### src/rtl/mem_stage_lsu.sv
// rtl/mem_stage_lsu.sv - MEM-stage load/store unit: dmem req/ack, stall, store formatting, load extension
module mem_stage_lsu #(
  parameter int TIMEOUT = 64
) (
  input  logic        clk,
  input  logic        reset,
  input  logic        valid_EX,
  input  logic        regwrite_EX,
  input  logic [4:0]  rd_EX,
  input  logic        memread_EX,
  input  logic        memwrite_EX,
  input  logic [2:0]  funct3_EX,
  input  logic [31:0] ALU_data_EX,
  input  logic [31:0] store_data_EX,
  input  logic        dmem_ack,
  input  logic [31:0] dmem_rdata,
  output logic        dmem_req,
  output logic        dmem_we,
  output logic [31:0] dmem_addr,
  output logic [31:0] dmem_wdata,
  output logic [3:0]  dmem_be,
  output logic        regwrite_MEM,
  output logic [4:0]  rd_MEM,
  output logic        memread_MEM,
  output logic [31:0] ALU_data_MEM,
  output logic [31:0] mem_data_MEM,
  output logic        stall_MEM,
  output logic        misalign_MEM,
  output logic        bus_err_MEM
);

  localparam int CW = $clog2(TIMEOUT + 1);

  typedef enum logic [1:0] {IDLE, BUSY, DONE} state_t;

  state_t        state_q, state_d;
  logic          dmem_req_q, dmem_req_d;
  logic          dmem_we_q, dmem_we_d;
  logic [31:0]   dmem_addr_q, dmem_addr_d;
  logic [31:0]   dmem_wdata_q, dmem_wdata_d;
  logic [3:0]    dmem_be_q, dmem_be_d;
  logic [CW-1:0] cnt_q, cnt_d;
  logic [31:0]   rdata_q, rdata_d;
  logic          err_q, err_d;

  logic          memop;
  logic          fault;
  logic [31:0]   wdata_fmt;
  logic [3:0]    be_fmt;
  logic [7:0]    byte_sel;
  logic [15:0]   half_sel;
  logic [31:0]   load_ext;

  assign memop = valid_EX & (memread_EX | memwrite_EX);

  // Illegal sizes and unaligned accesses never reach the bus
  always_comb begin
    fault = 1'b0;
    case (funct3_EX)
      3'b000:  fault = 1'b0;
      3'b001:  fault = ALU_data_EX[0];
      3'b010:  fault = |ALU_data_EX[1:0];
      3'b100:  fault = memwrite_EX;
      3'b101:  fault = memwrite_EX | ALU_data_EX[0];
      default: fault = 1'b1;
    endcase
  end

  always_comb begin
    wdata_fmt = store_data_EX;
    be_fmt    = 4'b1111;
    case (funct3_EX[1:0])
      2'b00: begin
        wdata_fmt = {4{store_data_EX[7:0]}};
        be_fmt    = 4'b0001 << ALU_data_EX[1:0];
      end
      2'b01: begin
        wdata_fmt = {2{store_data_EX[15:0]}};
        be_fmt    = ALU_data_EX[1] ? 4'b1100 : 4'b0011;
      end
      default: begin
        wdata_fmt = store_data_EX;
        be_fmt    = 4'b1111;
      end
    endcase
  end

  assign byte_sel = rdata_q[{ALU_data_EX[1:0], 3'b000} +: 8];
  assign half_sel = ALU_data_EX[1] ? rdata_q[31:16] : rdata_q[15:0];

  always_comb begin
    load_ext = rdata_q;
    case (funct3_EX)
      3'b000:  load_ext = {{24{byte_sel[7]}}, byte_sel};
      3'b001:  load_ext = {{16{half_sel[15]}}, half_sel};
      3'b100:  load_ext = {24'h0, byte_sel};
      3'b101:  load_ext = {16'h0, half_sel};
      default: load_ext = rdata_q;
    endcase
  end

  always_comb begin
    state_d      = state_q;
    dmem_req_d   = dmem_req_q;
    dmem_we_d    = dmem_we_q;
    dmem_addr_d  = dmem_addr_q;
    dmem_wdata_d = dmem_wdata_q;
    dmem_be_d    = dmem_be_q;
    cnt_d        = cnt_q;
    rdata_d      = rdata_q;
    err_d        = err_q;
    stall_MEM    = 1'b0;
    misalign_MEM = 1'b0;
    mem_data_MEM = 32'h0;
    case (state_q)
      IDLE: begin
        if (memop && fault) begin
          misalign_MEM = 1'b1;
        end else if (memop) begin
          stall_MEM    = 1'b1;
          dmem_req_d   = 1'b1;
          dmem_we_d    = memwrite_EX;
          dmem_addr_d  = {ALU_data_EX[31:2], 2'b00};
          dmem_wdata_d = wdata_fmt;
          dmem_be_d    = be_fmt;
          cnt_d        = '0;
          state_d      = BUSY;
        end
      end
      BUSY: begin
        stall_MEM = 1'b1;
        // An ack in the final timeout cycle still completes normally
        if (dmem_ack) begin
          rdata_d    = dmem_rdata;
          dmem_req_d = 1'b0;
          dmem_we_d  = 1'b0;
          state_d    = DONE;
        end else if (cnt_q == CW'(TIMEOUT - 1)) begin
          dmem_req_d = 1'b0;
          dmem_we_d  = 1'b0;
          err_d      = 1'b1;
          state_d    = DONE;
        end else begin
          cnt_d = cnt_q + CW'(1);
        end
      end
      DONE: begin
        mem_data_MEM = load_ext;
        err_d        = 1'b0;
        state_d      = IDLE;
      end
      default: state_d = IDLE;
    endcase
  end

  always_ff @(posedge clk or posedge reset) begin
    if (reset) begin
      state_q      <= IDLE;
      dmem_req_q   <= 1'b0;
      dmem_we_q    <= 1'b0;
      dmem_addr_q  <= 32'h0;
      dmem_wdata_q <= 32'h0;
      dmem_be_q    <= 4'h0;
      cnt_q        <= '0;
      rdata_q      <= 32'h0;
      err_q        <= 1'b0;
    end else begin
      state_q      <= state_d;
      dmem_req_q   <= dmem_req_d;
      dmem_we_q    <= dmem_we_d;
      dmem_addr_q  <= dmem_addr_d;
      dmem_wdata_q <= dmem_wdata_d;
      dmem_be_q    <= dmem_be_d;
      cnt_q        <= cnt_d;
      rdata_q      <= rdata_d;
      err_q        <= err_d;
    end
  end

  assign dmem_req     = dmem_req_q;
  assign dmem_we      = dmem_we_q;
  assign dmem_addr    = dmem_addr_q;
  assign dmem_wdata   = dmem_wdata_q;
  assign dmem_be      = dmem_be_q;
  assign bus_err_MEM  = (state_q == DONE) & err_q;
  assign rd_MEM       = rd_EX;
  assign ALU_data_MEM = ALU_data_EX;
  assign memread_MEM  = memread_EX & valid_EX;
  assign regwrite_MEM = regwrite_EX & valid_EX & ~stall_MEM & ~misalign_MEM & ~bus_err_MEM;

endmodule

### config.mk
export PLATFORM = asap7
export DESIGN_NAME = mem_stage_lsu
export DESIGN_NICKNAME = d
export VERILOG_FILES = /design/src/rtl/mem_stage_lsu.sv
export SDC_FILE = /design/constraint.sdc
export NUM_CORES = 1
export LEC_CHECK = 0
export CAP_MARGIN = 20
export CORE_ASPECT_RATIO = 1.5
export CORE_UTILIZATION = 30
export CORNER = TC
export DETAILED_ROUTE_END_ITERATION = 7
export DONT_BUFFER_PORTS = 1
export PLACE_DENSITY = 0.55
export SETUP_SLACK_MARGIN = 40.0
export SLEW_MARGIN = 15
export SYNTH_ARGS = -nofsm -noshare
export SYNTH_HDL_FRONTEND = slang
export SYNTH_SLANG_ARGS = --single-unit
### constraint.sdc
# times in ps, capacitances in fF
create_clock -name clk -period 355 [get_ports clk]
set_input_delay 53.25 -clock clk [delete_from_list [all_inputs] [get_ports clk]]
set_output_delay 53.25 -clock clk [all_outputs]
set_load 1 [all_outputs]
# Yosys cells after proc, flatten, opt, wreduce, memory -nomap -nowiden

Index checks and enable logic that the tools add are counted.

Reduce and logical (&&, ||, !) cells: 13
Add/subtract/negate cells: 1
Shift-type cells: 2
Bitwise operators: 13
Equality and inequality tests: 14
Muxes and demuxes: 33

Operator list:

| kind                                                                   | count |
|---|---|
| 32-bit one-hot mux with 4 select lines                                 | 1 |
| 32-bit one-hot mux with 2 select lines                                 | 1 |
| 32-bit two-way mux                                                     | 1 |
| 32-bit by 6-bit indexed part select with 8-bit output                  | 1 |
| 7-bit two-way mux                                                      | 4 |
| 16-bit two-way mux                                                     | 1 |
| 7-bit one-hot mux with 2 select lines                                  | 1 |
| 1-bit two-way mux                                                      | 12 |
| 2-bit != test (second input constant)                                  | 5 |
| 3-bit AND reduction                                                    | 3 |
| 2-bit two-way mux                                                      | 4 |
| 1-bit one-hot mux with 2 select lines                                  | 4 |
| 4-bit one-hot mux with 2 select lines                                  | 1 |
| 7-bit by 1-bit adder with 7-bit output (second input constant)         | 1 |
| 1-bit AND                                                              | 7 |
| 7-bit by 6-bit equality test with 1-bit output (second input constant) | 1 |
| 3-bit equality test (second input constant)                            | 2 |
| 1-bit one-hot mux with 5 select lines                                  | 1 |
| 5-bit AND reduction                                                    | 1 |
| 2-bit by 1-bit equality test with 1-bit output (second input constant) | 2 |
| 2-bit zero test                                                        | 2 |
| 4-bit two-way mux                                                      | 1 |
| 1-bit NOT                                                              | 4 |
| 2-bit one-hot mux with 2 select lines                                  | 1 |
| 12 further kinds                                                       | 14 |

Register bits: 110
Output and inout port bits: 144
Input bits: 111
Word-level logic and storage cells: 85

# Logic depth before layout (Yosys ltp)

Gate-level depths: netlist of the first run.

Depth after elaboration: 9
Depth in mapped cells: 8

# Worst setup path after synthesis of the first run

OpenSTA, ideal clock, no wires.

Path kind: reg-to-output
Start point: register rdata_q[23]
End point: output port mem_data_MEM[21]
Setup slack: 61.4 ps
Required time: 301.8 ps
Data arrival time: 240.4 ps
Stages on the path, launching flop included: 7
Cells stage by stage: DFFASRHQNx1 AND2x4 AO21x1 OR3x1 AOI211x1 BUFx6f OA21x2

Longest elaborated chain between the ends: 3

RTL lines:

| item                                                  | RTL line | source |
|---|---|---|
| start, declared                                       | 43       | `logic [31:0] rdata_q, rdata_d;` |
| start signal, assigned                                | 175      | `rdata_q <= rdata_d;` |
| 32-bit by 6-bit indexed part select with 8-bit output | 88       | `assign byte_sel = rdata_q[{ALU_data_EX[1:0], 3'b000} +: 8];` |
| 32-bit one-hot mux with 4 select lines                | 93       | `case (funct3_EX)` |
| 32-bit two-way mux                                    | 115      | `case (state_q)` |
| end, declared                                         | 26       | `output logic [31:0] mem_data_MEM,` |

No other way between the ends.

# Worst setup path after layout of the first run

Start point: register rdata_q[23]
End point: output port mem_data_MEM[26]

Same word-level chain as after synthesis.

==> results of run 1 <==
-- final cells by class --
cell class | instances | share of cell area, %
clock buffer | 10 | 1.717
clock inverter | 6 | 0.6194
inverter | 102 | 4.364
multi-input combinational | 404 | 38.84
sequential | 110 | 40.26
tap | 158 | 4.448
tie | 112 | 4.730
timing repair buffer | 59 | 5.025
-- stage by stage --
stage                     util, %  instances  power (mW)  hold slack (ps)
after floorplan                 -        809      0.9411            56.03
after global placement      31.86        896      0.9822            58.19
after detailed placement    31.86        896      0.9838            58.95
after CTS                   33.86        956       1.261            2.430
after global routing        34.06        961       1.306            6.205
final                       34.06        961       1.254            10.13
-- flip-flops by register name, summed over array words and instances (netlist names) --
register    flops
dmem_we         1
dmem_be         4
dmem_wdata     32
cnt_q           7
rdata_q        32
dmem_addr      30
err_q           1
dmem_req        1
state_q         2
-- worst register-to-register path, stage by stage (launching register included) --
cell and delay [ps]:
DFFASRHQNx1 83, NAND2x1 40, AOI211x1 35, BUFx3 55, OA211x2 64, AO21x1 23
-- cell usage in the layout (no fill, tap or decap), types with 8 or more instances in the layout --
cell type / n
AND2x2: 21
TIEHIx1: 110
OA211x2: 20
BUFx8: 9
NOR2x1: 20
OR3x1: 19
BUFx6f: 9
AO21x1: 43
AO32x1: 8
DFFASRHQNx1: 110
INVx1: 99
BUFx2: 35
BUFx3: 14
NAND2x1: 56
OA21x2: 111
AOI21x1: 19
OR2x2: 47
-- kinds of logic (layout without fill, tap and decap cells) --
| group | count (synthesis) | in the layout |
|---|---|---|
| buffers and inverters | 184 | 177 |
| flip-flops | 110 | 110 |
| AO/OA/AOI/OAI | 223 | 224 |
| other | 2 | 112 |
| AND/OR/NAND/NOR | 180 | 180 |
-- metal layers --
metal | global-route usage (%) | wire, um
M2 | 14.84 | 822
M3 | 16.48 | 1275
M4 | 3.717 | 262
M5 | 3.314 | 142
M6 | 0 | 0
M7 | 0 | 0
-- worst min-delay path by stage --
stage,to,startpoint
2_1_floorplan,dmem_wdata[16],dmem_wdata[16]
3_3_place_gp,dmem_wdata[20],dmem_wdata[20]
3_5_place_dp,dmem_wdata[19],dmem_wdata[19]
4_1_cts,dmem_addr[12],reset
5_1_grt,dmem_addr[15],ALU_data_EX[15]
6_report,dmem_wdata[4],store_data_EX[4]
-- power groups by stage --
stage / sequential (mW) / combinational (mW) / clock, mW
6_report: 0.584 / 0.419 / 0.251
5_1_grt: 0.591 / 0.445 / 0.270
4_1_cts: 0.585 / 0.417 / 0.259
3_5_place_dp: 0.603 / 0.380 / 0
3_3_place_gp: 0.603 / 0.379 / 0
2_1_floorplan: 0.587 / 0.354 / 0
-- timing repair --
item | in CTS | in global routing
resized for setup | 4 | 3
hold buffers | 34 | 1
endpoints found under the setup margin | 34 | 38
pin swaps | 1 | 8
endpoints found under the hold margin | 34 | 2
setup buffers | 9 | 4
cloned | 1 | 0
==> flow_metrics.tcl, run 1 <==
set metrics [dict create \
    status "completed" \
    rrSetupSlack_ps 51 \
    grt_overflow 0 \
    power_frac_comb_pct 33.4 \
    critPathRequiredTime_ps 302 \
    synth_ff_type "DFFASRHQNx1" \
    timing_worst_slew_pin_value_ps 162.5 \
    core.rowCount 79 \
    fin_nets 909 \
    postPlaceCellArea_um2 96.87 \
    fin_ws_ps 22.22 \
    regArea_um2 41.70 \
    insertion_delay_ps 59 \
    dr_total_vias 6440 \
    synth_fa_ha_area_share_pct 0 \
    drt_iter0_drc 106 \
    dr.pass1.iters 5 \
    place_ws_ps 55.98 \
    portBuffers 0 \
    first_global_vias 5985 \
    crit_path_cell_trace "AND2x4, AO21x1, OR3x1, AOI211x1, BUFx6f, OA21x2" \
    whs_path_depth 3 \
    finalCriticalPeriod_ps 332.8 \
    netlist_area_um2 92.44 \
    p_leak_nw 71.77 \
    cp.depth 6 \
    synthSimpleGateAreaFrac_pct 17.33 \
    htree_levels 3 \
    synth_comb_area_leader "compound AO/OA/AOI/OAI gates" \
    stdcell_area_um2 103.6 \
    remaining_drc_errors 0 \
    wirelength_um 2503 \
    yosysTopAreaCell "DFFASRHQNx1" \
    cts.sinks 110 \
    fmax_ghz 3.005 \
    avgRoutedWirePerCell_um 2.605 \
    die_h_um 23.50 \
    switchingPower_mw 0.4183 \
    multiInputGateArea_um2 40.23 \
    min_path_type "primary input to flop" \
    slowest_stage "DFFASRHQNx1" \
    swShare_pct 33.36 \
    ys_ff_latch 110 \
    grt_pass1_wl_um 3640 \
    hpwlAfterDp_um 1826 \
    netlist_instances 699 \
    cp_num_buf_inv 1 \
    place_congestion 0.5434 \
    cap_violations 0 \
    slew_headroom_pct 49.21 \
    synthTopCellsByArea "DFFASRHQNx1, OA21x2, NAND2x1" \
    p_int_mw 0.8357 \
    die_area_um2 383.8 \
    crit_family "compound AO/OA/AOI/OAI gates" \
    powerDensity_mw_per_mm2 12110 \
    syn_area_per_cell_um2 0.1322 \
    start_kind "flop" \
    clockBufferDepth 2 \
    synth_compound_area_share_pct 25.71 \
    slew_violations 0 \
    yosys_warnings 1 \
    rsz0062_at_grt "yes" \
    fillerInstances 1516 \
    ir_worst_vdd_uv 2847 \
    die_x_um 16.33 \
    r2r_start "state_q[0]" \
    synth_xor_area_share_pct 0 \
    post-synth-top-area-fraction_pct 45.11 \
    setup.worst_path.start "rdata_q[23]" \
    areaGrowthSynthToFinish_pct 12.05 \
    p_clk_share_pct 20.1 \
    setup-violations-final 0 \
    critPathMaxStageDelay_ps 66 \
    synth_seq_area_share_pct 45.11 \
    grt_usage_pct 7.841 \
    synth.most_common_cell "OA21x2" \
    synth_common_cells "OA21x2, DFFASRHQNx1, INVx1, BUFx2, NAND2x1" \
    initial_core_util_pct 30.40 \
    crit_type "flop to primary output" \
    cts_tree "built" \
    endpoint "mem_data_MEM[26]" \
    timing.rr.end "dmem_wdata[26]" \
    fin_worst_skew_ps 4.596 \
    p_seq_share_pct 46.6 \
    arrival_ps 280 \
    grt_start_max_net_pins 65 \
    synthArstFlopShare_pct 100.0 \
    core-area_um2 304.1 \
    cts_buffers 9 \
    n_antenna_cell 0 \
    drtAntennaViolNets 0 \
    tns_ps 0 \
    drive_gt1_share_pct 35.74 \
    path_clk_slew_ps 21 \
    hold_viol 0 \
    viasPerCell 6.701 \
    crit_path_end_kind "primary output" \
    reg2reg_depth 5 \
    cts_root_buf "BUFx8" \
    fin_crit_sh_pct 93.74 \
    synth_cell_types 35 \
    pin_count 255 \
    crit_fanout 16 \
]
No activity file was read; power rests on OpenSTA's default activity.
==> run 2, diff against run 1 <==
HOLD_SLACK_MARGIN = 12.0   (was default)
PLACE_DENSITY = 0.53   (was 0.55)
clock period = 330 ps   (was 355 ps; I/O delays follow)
==> flow_metrics.tcl, run 2 (synthesis results as in run 1) <==
set metrics [dict create \
    start_kind "flop" \
    powerDensity_mw_per_mm2 12220 \
    timing_worst_slew_pin_value_ps 102.3 \
    cts_tree "built" \
    slew_headroom_pct 68.04 \
    slew_violations 0 \
    wirelength_um 2727 \
    cts_buffers 9 \
    avgRoutedWirePerCell_um 2.541 \
    fin_worst_skew_ps 3.716 \
    pin_count 255 \
    crit_path_cell_trace "AND2x4, AO21x1, OR3x1, AOI211x1, BUFx6f, OA21x2" \
    crit_family "compound AO/OA/AOI/OAI gates" \
    n_antenna_cell 0 \
    slowest_stage "DFFASRHQNx1" \
    status "finished, violations left" \
    min_path_type "primary input to async pin" \
    insertion_delay_ps 58 \
    ir_worst_vdd_uv 3115 \
    crit_fanout 16 \
    htree_levels 3 \
    die_x_um 16.33 \
    remaining_drc_errors 0 \
    fin_crit_sh_pct 100.0 \
    grt_start_max_net_pins 48 \
    grt_usage_pct 8.129 \
    crit_type "flop to primary output" \
    hold_viol 0 \
    path_clk_slew_ps 21 \
    place_congestion 0.5444 \
    viasPerCell 6.520 \
    initial_core_util_pct 30.40 \
    first_global_vias 6409 \
    grt_overflow 0 \
    final_common_cell "BUFx2" \
    areaGrowthSynthToFinish_pct 23.00 \
    rrSetupSlack_ps 28 \
    dr.pass1.iters 4 \
    cts_root_buf "BUFx8" \
    drtAntennaViolNets 0 \
    grt_pass1_wl_um 3746 \
    critPathRequiredTime_ps 281 \
    setup-violations-final 1 \
    cap_violations 0 \
    total_power_mw 1.389 \
    postPlaceCellArea_um2 98.15 \
    fin_nets 1022 \
    arrival_ps 281 \
    fmax_ghz 3.029 \
    final_cell_mix "BUFx2, OA21x2, DFFASRHQNx1, TIEHIx1, INVx1" \
    stdcell_area_um2 113.7 \
    portBuffers 0 \
    finalHoldWorstSlack_ps 16.53 \
    fin_ws_ps -0.09204 \
    reg2reg_depth 9 \
    hpwlAfterDp_um 1882 \
    die_h_um 23.50 \
    cp_num_buf_inv 1 \
    violations "setup timing" \
    dr_total_vias 6996 \
    cts.sinks 110 \
    drt_iter0_drc 150 \
    timing.rr.end "dmem_wdata[19]" \
    core-area_um2 304.1 \
    die_area_um2 383.8 \
    r2r_start "state_q[1]" \
    core.rowCount 79 \
    rsz0062_at_grt "yes" \
    finalCriticalPeriod_ps 330.1 \
    clockBufferDepth 2 \
    critPathMaxStageDelay_ps 66 \
    p_leak_nw 86.04 \
    crit_path_end_kind "primary output" \
    drive_gt1_share_pct 44.26 \
]
-- run 2: cell types whose count changed in the layout (fill, tap and decap cells not counted), sizes merged --
cell     delta
BUF       +112
OR3         +1
CKINVDC     +1
AND2        +1
AO211       -1
INV         -2
-- run 2: worst max-delay path by stage --
stage	start	end	slack (ps)	cells past startpoint
detailed placement	state_q[1]	rdata_q[3]	40	5
CTS	rdata_q[23]	mem_data_MEM[26]	-4	6
global route	rdata_q[23]	mem_data_MEM[26]	-16	6
floorplan	rdata_q[23]	mem_data_MEM[21]	40	6
finish	rdata_q[23]	mem_data_MEM[29]	-0.09	6
global placement	state_q[1]	rdata_q[3]	41	5
-- run 2: power by group --
group          switching [mW]  total [mW]  internal, mW
clock                   0.144       0.259         0.115
sequential             0.0765       0.624         0.548
combinational           0.236       0.505         0.269
-- run 2: repair_timing --
action | 4_1_cts | 5_1_grt
pin swaps | 16 | 22
endpoints found under the hold margin | 107 | 2
gates resized for setup | 13 | 26
hold buffers | 119 | 1
cloned | 0 | 6
setup buffers | 16 | 8
endpoints found under the setup margin | 48 | 80
-- run 2: layer usage --
| layer | up-vias | track usage, % | wire [um] |
|---|---|---|---|
| M1 | 2546 | - | - |
| M2 | 3832 | 15.02 | 843 |
| M3 | 478 | 17.80 | 1471 |
| M4 | 140 | 3.532 | 287 |
| M5 | 0 | 3.189 | 124 |
| M6 | 0 | 0 | 0 |
| M7 | - | 0 | 0 |
-- run 2: layout make-up --
cell class,count,area (um2)
multi-input combinational,405,40.52
tie,112,4.899
timing repair buffer,171,14.90
inverter,102,4.578
clock inverter,5,0.7144
tap,158,4.607
sequential,110,41.70
clock buffer,10,1.779
fill,1562,190.4
-- run 2: per-stage QoR --
step	worst slack, ps	setup TNS (ps)	util [%]	cells
final	-0.09204	-0.09204	37.39	1073
after global routing	-16.24	-250.7	37.39	1073
after CTS	-4.257	-58.90	36.59	1058
after detailed placement	40.08	0	32.28	908
after global placement	41.31	0	32.28	908
after floorplan	40.10	0	-	809
-- run 2: tightest hold or removal path, delay by kind of cell --
family / cells / cell delay, ps
buffers and inverters: 3 / 53
==> run 3, diff against run 2 <==
CORE_UTILIZATION = 45   (was 30)
PLACE_DENSITY = 0.69   (was 0.53)
SETUP_SLACK_MARGIN = default   (was 40.0)
==> flow_metrics.tcl, run 3 (synthesis results as in run 1) <==
set metrics [dict create \
    cts_tree "built" \
    core-area_um2 201.6 \
    place_congestion 0.5871 \
    finalCriticalPeriod_ps 342.2 \
    fin_ws_ps -12.24 \
    dr.pass1.iters 4 \
    drive_gt1_share_pct 47.56 \
    grt_start_max_net_pins 65 \
    min_path_type "primary input to flop" \
    grt_overflow 0 \
    hpwlAfterDp_um 1661 \
    final_common_cell "BUFx2" \
    critPathMaxStageDelay_ps 69 \
    p_leak_nw 85.97 \
    areaGrowthSynthToFinish_pct 24.89 \
    wirelength_um 2470 \
    crit_fanout 16 \
    cts_buffers 9 \
    status "finished, violations left" \
    cp_num_buf_inv 1 \
    total_power_mw 1.384 \
    crit_type "flop to primary output" \
    die_h_um 19.55 \
    core.rowCount 64 \
    stdcell_area_um2 115.4 \
    fmax_ghz 2.922 \
    critPathRequiredTime_ps 281 \
    arrival_ps 293 \
    cap_violations 0 \
    die_area_um2 267.9 \
    slew_violations 0 \
    dp_cells 870 \
    crit_family "flip-flops" \
    drt_iter0_drc 143 \
    fin_nets 1090 \
    timing_worst_slew_pin_value_ps 192.8 \
    portBuffers 0 \
    n_antenna_cell 0 \
    viasPerCell 6.674 \
    crit_path_cell_trace "AND2x4, AO21x1, OR3x1, AOI211x1, BUFx6f, OA21x2" \
    first_global_vias 6874 \
    path_clk_slew_ps 31 \
    violations "setup timing" \
    cts_root_buf "BUFx4" \
    setup-violations-final 16 \
    avgRoutedWirePerCell_um 2.221 \
    final_cell_mix "BUFx2, OA21x2, DFFASRHQNx1, TIEHIx1, INVx1" \
    grt_usage_pct 10.80 \
    remaining_drc_errors 0 \
    cts.sinks 110 \
    rsz0062_at_grt "yes" \
    insertion_delay_ps 68 \
    start_kind "flop" \
    htree_levels 3 \
    ir_worst_vdd_uv 3162 \
    hold_viol 0 \
    final_cells 1112 \
    grt_pass1_wl_um 3637 \
    drtAntennaViolNets 0 \
    die_x_um 13.70 \
    fin_worst_skew_ps 4.074 \
    clockBufferDepth 2 \
    slowest_stage "DFFASRHQNx1" \
    crit_path_end_kind "primary output" \
    fillerInstances 976 \
    postPlaceCellArea_um2 96.46 \
    pin_count 255 \
    dr_total_vias 7421 \
    powerDensity_mw_per_mm2 11980 \
    fin_crit_sh_pct 103.7 \
    slew_headroom_pct 39.74 \
    initial_core_util_pct 45.86 \
]
==> run 3: changes by cell type in the layout (fill, tap and decap cells not counted), sizes merged <==
| cell | previous run | this run |
|---|---|---|
| INV | 106 | 105 |
| BUF | 181 | 253 |
| OR3 | 20 | 19 |
| AO211 | 1 | 2 |
| AND2 | 25 | 24 |
| CKINVDC | 1 | 0 |
==> run 3: power breakdown <==
part / internal [mW] / switching (mW) / leakage [nW]
clock network: 0.0999 / 0.130 / 2.50
registers: 0.546 / 0.0807 / 20.2
logic: 0.286 / 0.240 / 63.3
total: 0.932 / 0.452 / 86.0
==> run 3: timing repair <==
action                                  4_1_cts  5_1_grt
gates cloned                                  1        0
endpoints found under the setup margin       33       19
gates resized for setup                       3        3
hold buffers                                170       42
pin swaps                                     1        4
hold endpoints to repair                    133       42
setup buffers                                 9        4
==> run 3: final cells by class <==
cell class	instances	area, um2	area share (%)
multi-input combinational	404	40.11	34.74
clock buffer	13	1.677	1.452
tap	128	3.732	3.233
sequential	110	41.70	36.12
timing repair buffer	240	18.52	16.04
tie	112	4.899	4.244
clock inverter	3	0.2770	0.2400
inverter	102	4.534	3.928
==> run 3: path summary, 6_finish.rpt <==
check                                        end  cells past startpoint  slack (ps)      startpoint
worst max-delay path            mem_data_MEM[17]                      6         -12     rdata_q[23]
worst min register to register    dmem_wdata[22]                      1          56  dmem_wdata[22]
max in group asynchronous            rdata_q[20]                      4         225           reset
min in group asynchronous            rdata_q[23]                      4          24           reset
worst max register to register    dmem_wdata[19]                      7          14      state_q[1]
worst min-delay path                  rdata_q[5]                      3          17   dmem_rdata[5]
==> run 3: worst min-delay path, cell delays in order <==
cell and delay [ps]:
BUFx2 15, OA21x2 22, BUFx2 17
==> run 3: per-stage QoR <==
step	util [%]	hold WS, ps	worst slack (ps)	TNS (ps)
floorplan	-	56.03	40.10	0
global placement	47.86	56.53	46.11	0
detailed placement	47.86	56.96	44.01	0
CTS	55.56	12.05	-11.54	-186.1
global route	57.28	12.18	-22.09	-345.2
finish	57.28	16.64	-12.24	-184.9
==> run 3: layer usage <==
layer	wire, um	track usage, %	vias up
M1	-	-	2683
M2	742	19.96	3987
M3	1328	24.03	591
M4	267	4.435	156
M5	131	4.095	4
M6	0	0.02349	0
M7	0	0	-
